--- src/rtl/uart_rx_pkg.sv ---
// Shared types and frame constants for the UART receiver frame controller.
package uart_rx_pkg;

  localparam int unsigned LAST_DATA_BIT = 8;
  localparam int unsigned PRESC_MIN     = 8;
  localparam int unsigned PRESC_MAX     = 32;

  typedef enum logic [5:0] {
    IDLE   = 6'b000001,
    START  = 6'b000010,
    DATA   = 6'b000100,
    PARITY = 6'b001000,
    STOP   = 6'b010000,
    CHECK  = 6'b100000
  } state_t;

endpackage

--- src/rtl/uart_rx_data_sampler.sv ---
// Three-tap majority sampler around the middle of each bit period.
module uart_rx_data_sampler #(
  parameter int unsigned PRESC_W = 6,
  parameter int unsigned EDGE_W  = 5
) (
  input  logic               clk,
  input  logic               rst,
  input  logic               rx_in,
  input  logic [PRESC_W-1:0] prescale,
  input  logic [EDGE_W-1:0]  edge_count,
  output logic               sampled_bit
);

  logic [EDGE_W-1:0] mid;
  logic [1:0]        taps;

  assign mid = EDGE_W'(prescale >> 1);

  // The vote is registered on the third tap, so sampled_bit settles at mid+2.
  always_ff @(posedge clk or posedge rst) begin
    if (rst) begin
      taps        <= '0;
      sampled_bit <= 1'b0;
    end else begin
      if (edge_count == mid - EDGE_W'(1)) taps[0] <= rx_in;
      if (edge_count == mid)              taps[1] <= rx_in;
      if (edge_count == mid + EDGE_W'(1))
        sampled_bit <= (taps[0] & taps[1]) | (taps[0] & rx_in) | (taps[1] & rx_in);
    end
  end

endmodule

--- src/rtl/uart_rx_fsm.sv ---
// UART receiver frame controller: start/data/parity/stop sequencing and frame checking.
// Optional break detection is built when UART_RX_BREAK_DETECT_EN is defined.
module uart_rx_fsm
  import uart_rx_pkg::*;
#(
  parameter int unsigned DATA_WIDTH = 8,
  parameter int unsigned PRESC_W    = 6,
  parameter int unsigned EDGE_W     = 5,
  parameter int unsigned BIT_W      = 4
) (
  input  logic                  clk,
  input  logic                  rst,
  input  logic                  rx_in,
  input  logic                  par_en,
  input  logic                  par_typ,
  input  logic [PRESC_W-1:0]    prescale,
  input  logic [EDGE_W-1:0]     edge_count,
  input  logic [BIT_W-1:0]      bit_count,
  input  logic                  done_edge,
  output logic                  counter_enable,
  output logic                  counter_par_en,
  output logic [DATA_WIDTH-1:0] p_data,
  output logic                  data_valid,
  output logic                  par_err,
  output logic                  stp_err,
  output logic                  busy,
  output logic                  break_det
);

  state_t                state, next;
  logic [DATA_WIDTH-1:0] shift;
  logic                  par_en_q, par_typ_q;
  logic                  par_flag, stp_flag;
  logic                  sampled_bit;
  logic                  chk_first, brk_c, brk_hold, brk_wait_c;

  uart_rx_data_sampler #(
    .PRESC_W (PRESC_W),
    .EDGE_W  (EDGE_W)
  ) u_sampler (
    .clk         (clk),
    .rst         (rst),
    .rx_in       (rx_in),
    .prescale    (prescale),
    .edge_count  (edge_count),
    .sampled_bit (sampled_bit)
  );

  // First CHECK cycle is the only one that reports; later cycles just wait out a break.
  assign chk_first  = (state == CHECK) && !brk_hold;
  assign brk_wait_c = brk_c || brk_hold;

`ifdef UART_RX_BREAK_DETECT_EN
  logic par_bit;

  assign brk_c = chk_first && stp_flag && (shift == '0) && (!par_en_q || !par_bit);

  always_ff @(posedge clk or posedge rst) begin
    if (rst) begin
      par_bit  <= 1'b0;
      brk_hold <= 1'b0;
    end else begin
      if (state == PARITY && done_edge) par_bit <= sampled_bit;
      brk_hold <= (state == CHECK) && brk_wait_c && !rx_in;
    end
  end
`else
  assign brk_c    = 1'b0;
  assign brk_hold = 1'b0;
`endif

  always_ff @(posedge clk or posedge rst) begin
    if (rst) state <= IDLE;
    else     state <= next;
  end

  always_comb begin
    next = state;
    unique case (state)
      IDLE:   if (!rx_in) next = START;
      START:  if (done_edge) next = sampled_bit ? IDLE : DATA;
      DATA:   if (done_edge && bit_count == BIT_W'(LAST_DATA_BIT))
                next = par_en_q ? PARITY : STOP;
      PARITY: if (done_edge) next = STOP;
      STOP:   if (done_edge) next = CHECK;
      CHECK:  if (brk_wait_c) next = rx_in ? IDLE : CHECK;
              else            next = rx_in ? IDLE : START;
      default: next = IDLE;
    endcase
  end

  always_comb begin
    counter_enable = 1'b0;
    busy           = 1'b0;
    counter_enable = state inside {START, DATA, PARITY, STOP};
    busy           = (state != IDLE);
  end

  assign counter_par_en = par_en_q;

  // Datapath: frame-config latch, deserialiser, error flags and result pulses.
  always_ff @(posedge clk or posedge rst) begin
    if (rst) begin
      par_en_q   <= 1'b0;
      par_typ_q  <= 1'b0;
      shift      <= '0;
      par_flag   <= 1'b0;
      stp_flag   <= 1'b0;
      p_data     <= '0;
      data_valid <= 1'b0;
      par_err    <= 1'b0;
      stp_err    <= 1'b0;
      break_det  <= 1'b0;
    end else begin
      data_valid <= 1'b0;
      par_err    <= 1'b0;
      stp_err    <= 1'b0;
      break_det  <= 1'b0;
      if (next == START && state != START) begin
        par_en_q  <= par_en;
        par_typ_q <= par_typ;
      end
      if (done_edge && state == DATA)   shift    <= {sampled_bit, shift[DATA_WIDTH-1:1]};
      if (done_edge && state == PARITY) par_flag <= sampled_bit != (^shift ^ par_typ_q);
      if (done_edge && state == STOP)   stp_flag <= ~sampled_bit;
      if (chk_first) begin
        if (!par_flag && !stp_flag) begin
          p_data     <= shift;
          data_valid <= 1'b1;
        end else begin
          par_err <= par_flag;
          stp_err <= stp_flag && !brk_c;
        end
        break_det <= brk_c;
        par_flag  <= 1'b0;
        stp_flag  <= 1'b0;
      end
    end
  end

  prescale_legal: assert property (@(posedge clk) disable iff (rst)
    (state != IDLE) |-> (prescale >= PRESC_W'(PRESC_MIN) && prescale <= PRESC_W'(PRESC_MAX)));

endmodule
--- config.mk ---
export PLATFORM = ihp-sg13g2
export DESIGN_NAME = uart_rx_fsm
export DESIGN_NICKNAME = d
export VERILOG_FILES = /design/src/rtl/uart_rx_pkg.sv /design/src/rtl/uart_rx_data_sampler.sv /design/src/rtl/uart_rx_fsm.sv
export SDC_FILE = /design/constraint.sdc
export NUM_CORES = 1
export LEC_CHECK = 0
export BUFFER_PORTS_ARGS = -buffer_cell sg13g2_buf_2
export CELL_PAD_IN_SITES_DETAIL_PLACEMENT = 1
export CELL_PAD_IN_SITES_GLOBAL_PLACEMENT = 1
export CORE_MARGIN = 17
export CORE_UTILIZATION = 33
export DETAILED_ROUTE_END_ITERATION = 6
export PLACE_DENSITY_LB_ADDON = 0.1
export SLEW_MARGIN = 10
export SYNTH_ARGS = -nofsm -noshare
export SYNTH_HDL_FRONTEND = slang
export SYNTH_SLANG_ARGS = --single-unit
--- constraint.sdc ---
create_clock -name clk -period 1 [get_ports clk]
set_input_delay 0.05 -clock clk [delete_from_list [all_inputs] [get_ports clk]]
set_output_delay 0.05 -clock clk [all_outputs]
set_load 0.03 [all_outputs]
# Word level (Yosys, flattened, before mapping)
# Cells that the tools add are included.
[totals]
elab_cells = 68
out_inout_bits = 15
regBits = 32
[op_classes]
eq_ne = 14
addsub = 2
n_bitwise = 7
n_reduce_logical = 13
mux = 19
[op_table]
columns = ["cell", "count"]
rows = [
  ["one-hot mux 6 bit (6 select lines)", 1],
  ["2-to-1 mux 6 bit", 5],
  ["equality test 5 bit", 3],
  ["equality test 6 x 2 -> 1 bit (second input constant)", 2],
  ["2-to-1 mux 1 bit", 10],
  ["XOR reduction 8 bit", 1],
  ["equality test 6 x 1 -> 1 bit (second input constant)", 1],
  ["equality test 6 x 3 -> 1 bit (second input constant)", 1],
  ["equality test 6 x 4 -> 1 bit (second input constant)", 1],
  ["equality test 6 x 5 -> 1 bit (second input constant)", 1],
  ["equality test 6 bit (second input constant)", 1],
  ["logical AND 1 bit", 6],
  ["inequality test 6 x 1 -> 1 bit (second input constant)", 1],
  ["inequality test 6 x 2 -> 1 bit (second input constant)", 1],
  ["adder 5 x 1 -> 5 bit (second input constant)", 1],
  ["2-to-1 mux 5 bit", 1],
  ["subtractor 5 x 1 -> 5 bit (second input constant)", 1],
  ["equality test 4 bit (second input constant)", 1],
  ["nonzero test 2 bit", 2],
  ["nonzero test 4 bit", 1],
  ["bitwise AND 1 bit", 3],
  ["2-to-1 mux 3 bit", 1],
  ["zero test 1 bit", 2],
  ["2-to-1 mux 2 bit", 1],
  ["5 further kinds", 6],
]

# Logic depth before layout (Yosys ltp)
# Gate-level depths: netlist of run 1.
[depth]
word_depth = 6
ltp_mapped = 6
mapped_depth_nobuf = 6

# By module
# Synthesis of run 1 repeated with hierarchy kept, for this count alone.
[hier_totals]
hier_cells = 163
hier_area_um2 = 3106.2
[by_module_without_submodules]
columns = ["module", "area_each_um2", "cells_each", "seq_area_each_um2", "n_inst"]
rows = [
  ["uart_rx_fsm", 2447.6, 117, 1420.7, 1],
  ["uart_rx_data_sampler", 658.6, 46, 147.0, 1],
]

# Least setup slack after synthesis of run 1
# OpenSTA, ideal clock, no wires.
[synth_timing]
path_type = "flip-flop to flip-flop"
start = "register state[3]"
end = "register p_data[0]"
required_ps = 881
setup_ps = 119
path_slack_ps = -18
arrival_ps = 899
path_stages_with_launch = 6
path_buffers = 1
path_cell_list = "dfrbpq_1 -> or2_2 -> nor4_2 -> nand3b_1 -> buf_4 -> mux2_1"
[synth_via]
elab_chain_cells = 2
[synth_rtl]
columns = ["item", "line", "text"]
rows = [
  ["from (decl)", "uart_rx_fsm.sv:30", "state_t state, next;"],
  ["from (signal assigned)", "uart_rx_fsm.sv:74", "else state <= next;"],
  ["equality test 6 bit", "uart_rx_fsm.sv:50", "assign chk_first = (state == CHECK) && !brk_hold;"],
  ["AND reduction 2 bit (no line)", "--", ""],
  ["to (signal assigned)", "uart_rx_fsm.sv:128", "p_data <= shift;"],
  ["to (decl)", "uart_rx_fsm.sv:22", "output logic [DATA_WIDTH-1:0] p_data,"],
]
# Every way passes these cells.
# A chain may end at the register's enable or synchronous reset.

# Worst setup path after layout of run 1
[layout_timing]
start = "register state[2]"
end = "output port counter_enable"
[layout_via]
elab_chain_cells = 2
word_cells_on_any_way = 5
classes_between = "4 x eq/ne; 1 x reduce/logical"
[layout_rtl]
columns = ["item", "line", "text"]
rows = [
  ["equality test 6 x 2 -> 1 bit, or another cell as far along", "uart_rx_fsm.sv:95", "counter_enable = state inside {START, DATA, PARITY, STOP};"],
  ["nonzero test 4 bit (*)", "uart_rx_fsm.sv:95", ""],
  ["to (decl)", "uart_rx_fsm.sv:20", "output logic counter_enable,"],
]
# Every way passes the cells marked *; elsewhere a longest branch is shown, timed or not.

==> run metrics, run 1 <==
outcome=finished with violations; failing checks=setup timing; antenna fix cells=0; largest cells by area after synthesis=sg13g2_dfrbpq_1 52%, sg13g2_mux2_1 14%, sg13g2_xnor2_1 6.2%; Mean Syn Cell Area=19.1 µm²; DR iter-0 viols=45; vias in the first global route=1,447; Power Dens Cells=903 mW/mm²; Clock Path Buffers=2; cell at the slowest stage of the critical path=sg13g2_dfrbpq_1; internal power=2.71 mW; number of buffers created by CTS=9; area inside the core boundary=0.00867 mm²; synthesis-to-finish area growth=27.6%; Combinational Power Share=0.248; Fin. Hold Viols=0; switching part of the total power=0.224; Layout fillers=600; Worst-Skew Late Latency=220 ps; number of max-fanout violations in the final report=0; clock transition time at the flip-flop clock pins of the worst setup and hold paths=40 ps; Hold WC Path Type=primary input to flip-flop; part of the total power dissipated in the clock network=0.177; post-detailed-route DRC marker count=0; fin cells=234; share of layout cells above drive strength 1=0.295; share of the cycle needed by the critical path after routing=1.07; destination of the worst hold path=par_typ_q; Critical Path Source=state[2]; overall via count from detail_route=1,351; io pins=36; cell types with the highest counts after synthesis=32 x sg13g2_dfrbpq_1, 23 x sg13g2_mux2_1, 14 x sg13g2_nor2_1; register-to-register setup slack=-60 ps; overall routing resource usage=0.0522; Sequential Power Share=0.575; IR drop worst, VDD=6450 µV; wire length per cell after detailed routing=25.8 µm; CP max stage delay=210 ps; antenna-violating nets left=0; Die Ht=130 µm; most numerous cell in the Yosys netlist=sg13g2_dfrbpq_1; synthesized net count=180; sum of net half-perimeters after detailed placement=4530 µm; cell depth of the worst min-delay path=2; combined buffer and inverter count along the critical path=2; ordered list of cells on the worst path=buf_8, nor2b_2, nand2b_1, o21ai_1, and3_2, buf_8; net switching power=0.781 mW; area of the mapped netlist=0.00303 mm²; most common cell type on the critical path=sg13g2_buf_8; Worst Reg2Reg Path Length in Cells=7; area enclosed by the die boundary=0.0169 mm²; number of detailed-route iterations in the first pass=4; number of levels the H-tree was split into=3; highest clock rate=0.937 GHz; type of destination of the critical path=primary output; kind of start point of the critical path=flip-flop; number of antenna violations at the first check in global routing=0; warnings from Yosys=1; clock root buffer=sg13g2_buf_4; top fanout value on the critical path=4; top flip-flop cell by instance count after synthesis=sg13g2_dfrbpq_1; destination of the worst register-to-register timing path=shift[4]; worst endpoint data arrival time=1020 ps; number of distinct library cell variants in the gate-level netlist after synthesis=29; unrepaired setup endpoints after global routing=yes; fraction of synthesized cell area taken by the top area cell type=0.517; time the worst path needs with I/O delays and setup=1070 ps; static leakage power=301 nW; Placement Rows=24; clock skew=4.80 ps; detailed-route wire length=6050 µm; overflow left after global routing=0; required time of the critical path=950 ps; buffers added on ports=33; transition time at the pin with the least slew margin=267 ps; global placer's final weighted congestion=0.505; leading area contributor after synthesis=sg13g2_dfrbpq_1; total of flip-flops plus latches after synthesis=32; worst hold path startpoint=par_typ; sequential element share of the synthesized area=0.517; post-layout worst setup margin=-66.9 ps; Max Slew Vio Count=0; Worst path top cell family by delay=simple AND/OR/NAND/NOR gates; Horiz. Die Dim=130 µm; number of cells in the design after placement=212; number of maximum-capacitance violations=0; CTS tree=done; worst slack at placement=-88.8 ps; routed via count divided by cell count=5.77; Mapped Cells=159; final net count=257; reg2reg start=state[2]; largest net degree at the start of global routing=9; Num Clock Sinks=32; crit path kind=flip-flop to primary output; Tapcells=0; final setup violation count=20; wire length of the first global-routing pass=9540 µm; Starting Density=0.350; Max transition margin=0.893
[per-layer routing]
layer	track usage	routed length, µm	up-vias
Metal1	-	-	726
Metal2	0.140	3360	615
Metal3	0.0768	2590	10
Metal4	0	90	0
Metal5	0	0	-
[area by class of cell]
| type | count | area, µm² | share of cell area |
|---|---|---|---|
| inverters | 7 | 38.1 | 0.00985 |
| clock buffers | 9 | 131 | 0.0338 |
| multi-input cells | 116 | 1430 | 0.370 |
| flip-flops and latches | 32 | 1570 | 0.407 |
| repair buffers | 69 | 688 | 0.178 |
| tie cells | 1 | 7.26 | 0.00188 |
[cells by family after synthesis]
kind of cell,synth area share
and+or+nand+nor,0.182
DFF,0.517
muxes,0.138
xor gates and xnor gates,0.0910
AOI/OAI and AO/OA,0.0479
buffers and inverters,0.0221
other,0.00239
[placed cells by master (no fill, tap or decap), types with 3 or more instances in the layout]
master            n
sg13g2_nand3_1    7
sg13g2_dfrbpq_1  29
sg13g2_buf_2     36
sg13g2_o21ai_1   12
sg13g2_nor2_2     4
sg13g2_nor2_1    10
sg13g2_nor3_1     3
sg13g2_buf_1     24
sg13g2_or2_1      3
sg13g2_xor2_1     6
sg13g2_buf_8      6
sg13g2_a21oi_1    3
sg13g2_nor2b_1    3
sg13g2_inv_1      7
sg13g2_buf_4     11
sg13g2_mux2_1    23
sg13g2_dfrbpq_2   3
sg13g2_nand2b_1   3
sg13g2_nand2_1    6
sg13g2_xnor2_1   13
[worst max path at each step]
stage | endpoint | slack, ps | depth (start not counted)
2_1_floorplan | counter_par_en | 7 | 3
3_5_place_dp | counter_par_en | -90 | 5
6_report | counter_enable | -70 | 6
3_3_place_gp | counter_par_en | -20 | 5
5_1_grt | counter_enable | -130 | 6
4_1_cts | counter_enable | -80 | 6
[sequential cells by signal (all words and copies together), names as in the netlist, 2 cells and up]
| signal | count |
|---|---|
| state | 6 |
| shift | 8 |
| u_sampler.taps | 2 |
| p_data | 8 |
[through the flow]
stage                     area, µm²  power (mW)  utilization  TNS (ps)  hold WS [ps]
final                          3870        3.49        0.446      -734          28.2
after global routing           3870        3.67        0.446     -2140          7.15
after CTS                      3760        3.45        0.434      -511          14.8
after detailed placement       3490        2.75        0.402      -154           255
after global placement         3490        2.72        0.402     -36.3           242
after floorplan                3030        2.49            -         0           164
[power groups by stage]
stage	Combinational, mW	Clock [mW]	Sequential (mW)
2_1_floorplan	0.440	0	2.04
3_3_place_gp	0.696	0	2.03
3_5_place_dp	0.717	0	2.03
4_1_cts	0.789	0.646	2.02
5_1_grt	0.952	0.700	2.02
6_report	0.866	0.618	2.01
[repair_timing]
item / 4_1_cts / 5_1_grt
gates resized for setup: 15 / 10
setup endpoints to repair: 10 / 26
hold buffers: 0 / 1
hold endpoints to repair: 0 / 1
setup buffers: 7 / 9
pin swaps: 7 / 11
No activity file was read; power rests on OpenSTA's default activity.
==> run 2, diff against run 1 <==
CORE_MARGIN = 20   (was 17)
==> run 2 against run 1 <==
Against the previous run: the run still ends with setup timing unresolved; hold slack worse by 7.7 ps; global-route usage is 0.44 points lower; critical path depth did not move; sequential share of layout area down 0.27 points; routed wire length rose by 0.81%; largest cell class unchanged.
==> run metrics, run 2 (synthesis results as in run 1) <==
ordered list of cells on the worst path=buf_2, xor2_1, o21ai_1, o21ai_1, and3_2, buf_8; synthesis-to-finish area growth=28.4%; fraction of the core area covered by cells at the end of the flow=0.449 (+0.00293); detailed-route wire length=6100 µm (+0.81%); crit path kind=flip-flop to primary output; Placement Rows=24 (unchanged); sum of net half-perimeters after detailed placement=4580 µm (+1.1%); static leakage power=300 nW (-0.12%); most common cell type on the critical path=sg13g2_o21ai_1; wire length per cell after detailed routing=26.1 µm (+0.81%); outcome=finished with violations; CTS tree=done; area inside the core boundary=0.00867 mm² (unchanged); overflow left after global routing=0 (unchanged); Layout fillers=596 (-0.67%); number of cells in the design after placement=213 (+0.47%); DR iter-0 viols=33 (-27%); time the worst path needs with I/O delays and setup=1120 ps (+50.8 ps); share of layout cells above drive strength 1=0.286 (-0.00855); required time of the critical path=950 ps (about the same); clock skew=4.90 ps (+0.0991 ps); Worst-Skew Late Latency=230 ps (about the same); unrepaired setup endpoints after global routing=yes; failing checks=setup timing; wire length of the first global-routing pass=9280 µm (-2.7%); net switching power=0.803 mW (+2.7%); largest net degree at the start of global routing=9 (unchanged); post-route cell area=0.00389 mm² (+0.66%); CP max stage delay=190 ps (-20 ps); number of antenna violations at the first check in global routing=0 (unchanged); antenna fix cells=0 (unchanged); Power Dens Cells=912 mW/mm² (+0.98%); top flop regs=p_data (8), shift (8), state (6); buffers added on ports=33 (unchanged); switching part of the total power=0.226 (+0.00239); register area=0.00157 mm² (unchanged); number of levels the H-tree was split into=3 (unchanged); Horiz. Die Dim=136 µm (+4.6%); area enclosed by the die boundary=0.0185 mm² (+9.5%); vias in the first global route=1,487 (+2.8%); Max transition margin=0.893 (about the same); fin cells=234 (unchanged); Sequential Power Share=0.564 (-0.011); transition time at the pin with the least slew margin=268 ps (+0.844 ps); Max Slew Vio Count=0 (unchanged); internal power=2.75 mW (+1.3%); number of maximum-capacitance violations=0 (unchanged); Clock Path Buffers=2 (unchanged); highest clock rate=0.895 GHz (-4.5%); Fin. Hold Viols=0 (unchanged); Combinational Power Share=0.263 (+0.015); cell at the slowest stage of the critical path=sg13g2_dfrbpq_2; top fanout value on the critical path=2 (-2); post-detailed-route DRC marker count=0 (unchanged); share of the cycle needed by the critical path after routing=1.12 (+0.0508); Die Ht=136 µm (+4.6%); clock root buffer=sg13g2_buf_4; antenna-violating nets left=0 (unchanged); Num Clock Sinks=32 (unchanged); kind of start point of the critical path=flip-flop; overall routing resource usage=0.0477 (-0.00443); routed via count divided by cell count=5.81 (+0.67%); overall via count from detail_route=1,360 (+0.67%); Starting Density=0.350 (unchanged); type of destination of the critical path=primary output; part of the total power dissipated in the clock network=0.174 (-0.003); Hold WC Path Type=primary input to flip-flop; final setup violation count=15 (-25%); leading cell type in the layout, fill and taps excluded=sg13g2_buf_2; post-layout worst setup margin=-118 ps (-50.8 ps); io pins=36 (unchanged); IR drop worst, VDD=8680 µV (+35%); number of max-fanout violations in the final report=0 (unchanged); Tapcells=0 (unchanged); final net count=257 (unchanged); number of buffers created by CTS=9 (unchanged); worst endpoint data arrival time=1070 ps (+50 ps); most used cells in the layout excluding fill and tap cells=36 x sg13g2_buf_2, 29 x sg13g2_dfrbpq_1, 23 x sg13g2_mux2_1; number of detailed-route iterations in the first pass=3 (-1); area used by multi-input combinational logic=0.00142 mm² (-1.1%); clock transition time at the flip-flop clock pins of the worst setup and hold paths=40 ps (about the same); placed instance area=0.00351 mm² (+0.57%); global placer's final weighted congestion=0.515 (+2.0%)
## run 2: what timing repair did
item / 4_1_cts / 5_1_grt
pin swaps: 7 / 13
hold buffers: 0 / 1
endpoints found under the setup margin: 20 / 26
setup buffers: 3 / 8
gates resized for setup: 16 / 12
gates cloned: 0 / 0
endpoints found under the hold margin: 0 / 1
## run 2: worst paths after layout
check / from / to / slack, ps / depth (start not counted)
setup / recovery: state[1] / counter_enable / -120 / 6
setup reg to reg: state[4] / p_data[5] / -60 / 5
max in group asynchronous: rst / stp_flag / 580 / 4
hold reg to reg: stp_flag / stp_err / 270 / 1
hold / removal: par_typ / par_typ_q / 20 / 2
min in group asynchronous: rst / u_sampler.sampled_bit / 80 / 2
## run 2: power groups by stage
stage	clock (mW)	sequential (mW)	combinational, mW
after global placement	0	2.02	0.705
after floorplan	0	2.04	0.440
after detailed placement	0	2.03	0.731
after CTS	0.639	2.00	0.847
after global routing	0.683	2.01	1.00
final	0.616	2.00	0.932
## run 2: through the flow
| stage | hold slack (ps) | TNS (ps) | total power [mW] | setup WS, ps |
|---|---|---|---|---|
| 5_1_grt | 0.170 | -2010 | 3.70 | -186 |
| 4_1_cts | 5.21 | -308 | 3.48 | -111 |
| 2_1_floorplan | 164 | 0 | 2.49 | 7.44 |
| 3_3_place_gp | 243 | -0.966 | 2.73 | -0.966 |
| 6_report | 20.4 | -716 | 3.55 | -118 |
| 3_5_place_dp | 241 | -107 | 2.76 | -30.7 |
## run 2: critical path: cells and delay by family, from the launching register on
kind / cells / cell delay (ps)
compound gates: 2 / 200
flops: 1 / 190
simple gates: 1 / 180
buf+inv: 2 / 170
xor+xnor: 1 / 110
## run 2: layout make-up
type / instances / share of cell area
multi-input cells: 116 / 0.363
flip-flops and latches: 32 / 0.404
inverters: 7 / 0.00979
clock buffers: 9 / 0.0336
repair buffers: 69 / 0.187
tie cells: 1 / 0.00186
## run 2: routing by layer
metal,vias to the layer above,global-route usage,share of wire,routed length [µm]
Metal1,726,-,-,-
Metal2,624,0.124,0.58,3530
Metal3,10,0.0729,0.42,2530
Metal4,0,0,0.0046,28
Metal5,-,0,0,0
==> run 3, diff against run 2 <==
CORE_ASPECT_RATIO = 0.75   (was default)
TNS_END_PERCENT = 5   (was default)
==> run 3 against run 2 <==
Against the previous run: the run still ends with setup timing unresolved; cell count shrank 1.7%; sequential share of layout area grew 1.4 points; critical path depth grew 1; hold slack gained 17 ps; worst setup slack gained 17 ps; die area grew 0.43%; core utilization shrank 2.1 points; clock power shrank 0.6%; non-clock buffer count shrank 4; register-to-register slack lost 30 ps; critical endpoint unchanged; largest cell class unchanged; highest routed layer unchanged.
==> run metrics, run 3 (synthesis results as in run 1) <==
outcome=finished with violations; failing checks=setup timing; CTS tree=done; required time of the critical path=950 ps (about the same); number of max-fanout violations in the final report=0 (unchanged); transition time at the pin with the least slew margin=244 ps (-23.6 ps); Hold WC Path Type=primary input to flip-flop; Tapcells=0 (unchanged); clock transition time at the flip-flop clock pins of the worst setup and hold paths=40 ps (about the same); global placer's final weighted congestion=0.502 (-2.5%); static leakage power=312 nW (+3.9%); post-layout worst setup margin=-101 ps (+16.9 ps); kind of start point of the critical path=flip-flop; Horiz. Die Dim=151 µm (+11%); number of maximum-capacitance violations=0 (unchanged); most used cells in the layout excluding fill and tap cells=39 x sg13g2_buf_2, 30 x sg13g2_dfrbpq_1, 23 x sg13g2_mux2_1; DRT Metal2 WL=3230 µm (-8.5%); reg2reg start=state[5]; Placement Rows=21 (-13%); buffers added on ports=33 (unchanged); unrepaired setup endpoints after global routing=yes; routed via count divided by cell count=5.79 (-0.43%); Fin. Hold Viols=0 (unchanged); length of routed Metal3 wiring=2660 µm (+4.9%); sum of net half-perimeters after detailed placement=4630 µm (+1.1%); Worst Reg2Reg Path Length in Cells=5 (unchanged); Max Slew Vio Count=0 (unchanged); register-to-register setup slack=-90 ps (-30 ps); antenna-violating nets left=0 (unchanged); fin cells=230 (-1.7%); Clock Path Buffers=2 (unchanged); type of destination of the critical path=primary output; overall routing resource usage=0.0452 (-0.00257); wire length per cell after detailed routing=25.7 µm (-1.3%); DR iter-0 viols=52 (+58%); Die Ht=123 µm (-9.5%); largest net degree at the start of global routing=9 (unchanged); destination of the worst register-to-register timing path=par_typ_q; number of cells in the design after placement=216 (+1.4%); io pins=36 (unchanged); wire length of the first global-routing pass=9350 µm (+0.78%); number of buffers created by CTS=9 (unchanged); clock skew=2.25 ps (-2.65 ps); number of detailed-route iterations in the first pass=4 (+1); overall via count from detail_route=1,331 (-2.1%); vias in the first global route=1,506 (+1.3%); leading cell type in the layout, fill and taps excluded=sg13g2_buf_2; worst endpoint data arrival time=1050 ps (-20 ps); highest clock rate=0.908 GHz (+1.5%); top flop regs=p_data (8), shift (8), state (6); detailed-route wire length=5920 µm (-3.0%); destination of the worst hold path=par_typ_q; post-detailed-route DRC marker count=0 (unchanged); total negative setup slack=-813 ps (-97.2 ps); IR drop worst, VDD=7890 µV (-9.1%); area enclosed by the die boundary=0.0185 mm² (+0.43%); time the worst path needs with I/O delays and setup=1100 ps (-16.9 ps); Worst-Skew Late Latency=210 ps (-20 ps); overflow left after global routing=0 (unchanged); final setup violation count=14 (-1); detailed-routed wire length on Metal4=23 µm (-18%); cell depth of the worst min-delay path=2 (unchanged); Starting Density=0.346 (-0.00391); top fanout value on the critical path=3 (+1); number of antenna violations at the first check in global routing=0 (unchanged); worst slack at placement=-102 ps (-70.9 ps); Num Clock Sinks=32 (unchanged); area inside the core boundary=0.00876 mm² (+1.1%); antenna fix cells=0 (unchanged); number of levels the H-tree was split into=3 (unchanged); fraction of the core area covered by cells at the end of the flow=0.429 (-0.0206); Power Dens Cells=905 mW/mm² (-0.71%); Layout fillers=606 (+1.7%); share of layout cells above drive strength 1=0.270 (-0.0168); hold buffer count at CTS=0 (unchanged); worst hold path startpoint=par_typ; crit path kind=flip-flop to primary output; final net count=253 (-1.6%); clock root buffer=sg13g2_buf_4; Max transition margin=0.903 (+0.00940); share of the cycle needed by the critical path after routing=1.10 (-0.0169); synthesis-to-finish area growth=23.9%
[run 3: cell types whose count changed in the layout (fill, tap and decap cells not counted)]
| cell | change |
|---|---|
| sg13g2_buf_8 | -6 |
| sg13g2_buf_2 | +3 |
| sg13g2_buf_1 | -2 |
| sg13g2_buf_4 | +2 |
| sg13g2_and3_1 | +1 |
| sg13g2_and3_2 | -1 |
| sg13g2_dfrbpq_1 | +1 |
| sg13g2_dfrbpq_2 | -1 |
| sg13g2_dlygate4sd3_1 | -1 |
| sg13g2_nor3_1 | +1 |
| sg13g2_nor3_2 | -1 |
| sg13g2_nor4_1 | +1 |
| sg13g2_nor4_2 | -1 |
[run 3: per-layer routing]
layer / GRT usage / up-vias / share of wire
Metal5: 0 / - / 0
Metal1: - / 717 / -
Metal4: 0 / 0 / 0.0039
Metal3: 0.0766 / 6 / 0.45
Metal2: 0.107 / 608 / 0.55
[run 3: critical path: stages, from the launching register on]
cell             delay [ps]
sg13g2_dfrbpq_2         200
sg13g2_buf_8             80
sg13g2_or2_1            110
sg13g2_buf_2             80
sg13g2_nand2b_1          80
sg13g2_o21ai_1           40
sg13g2_and3_1           160
sg13g2_buf_8             90
[run 3: final cells by class]
class                           count  area (µm²)  share of cell area
Sequential cell                    32        1570               0.418
Inverter                            7        38.1              0.0101
Timing Repair Buffer               65         613               0.163
Multi-Input combinational cell    116        1400               0.372
Clock buffer                        9         131              0.0348
Tie cell                            1        7.26             0.00193
[run 3: stage by stage]
stage	power [mW]	instance area (µm²)	hold WS (ps)
floorplan	2.49	3030	164
global placement	2.73	3530	254
detailed placement	2.75	3530	257
CTS	3.43	3750	28.5
global route	3.56	3760	17.8
finish	3.40	3760	37.4
[run 3: how the worst max path moves through the flow]
stage / startpoint / endpoint / slack (ps) / depth (start not counted)
after floorplan: state[3] / counter_par_en / 7 / 3
after global placement: state[4] / par_typ_q / -60 / 5
after detailed placement: state[4] / par_typ_q / -100 / 5
after CTS: state[4] / counter_enable / -120 / 7
after global routing: state[4] / p_data[4] / -180 / 5
final: state[4] / counter_enable / -100 / 7
[run 3: repair_timing]
| item | in CTS | in global routing |
|---|---|---|
| setup buffers | 5 | 0 |
| resized for setup | 10 | 4 |
| pin swaps | 4 | 3 |
| endpoints found under the setup margin | 23 | 26 |
| gates cloned | 0 | 0 |
[run 3: power breakdown]
part	total, mW	internal, mW	switching, mW
logic	0.775	0.403	0.372
clock network	0.612	0.328	0.284
registers	2.01	1.93	0.0802
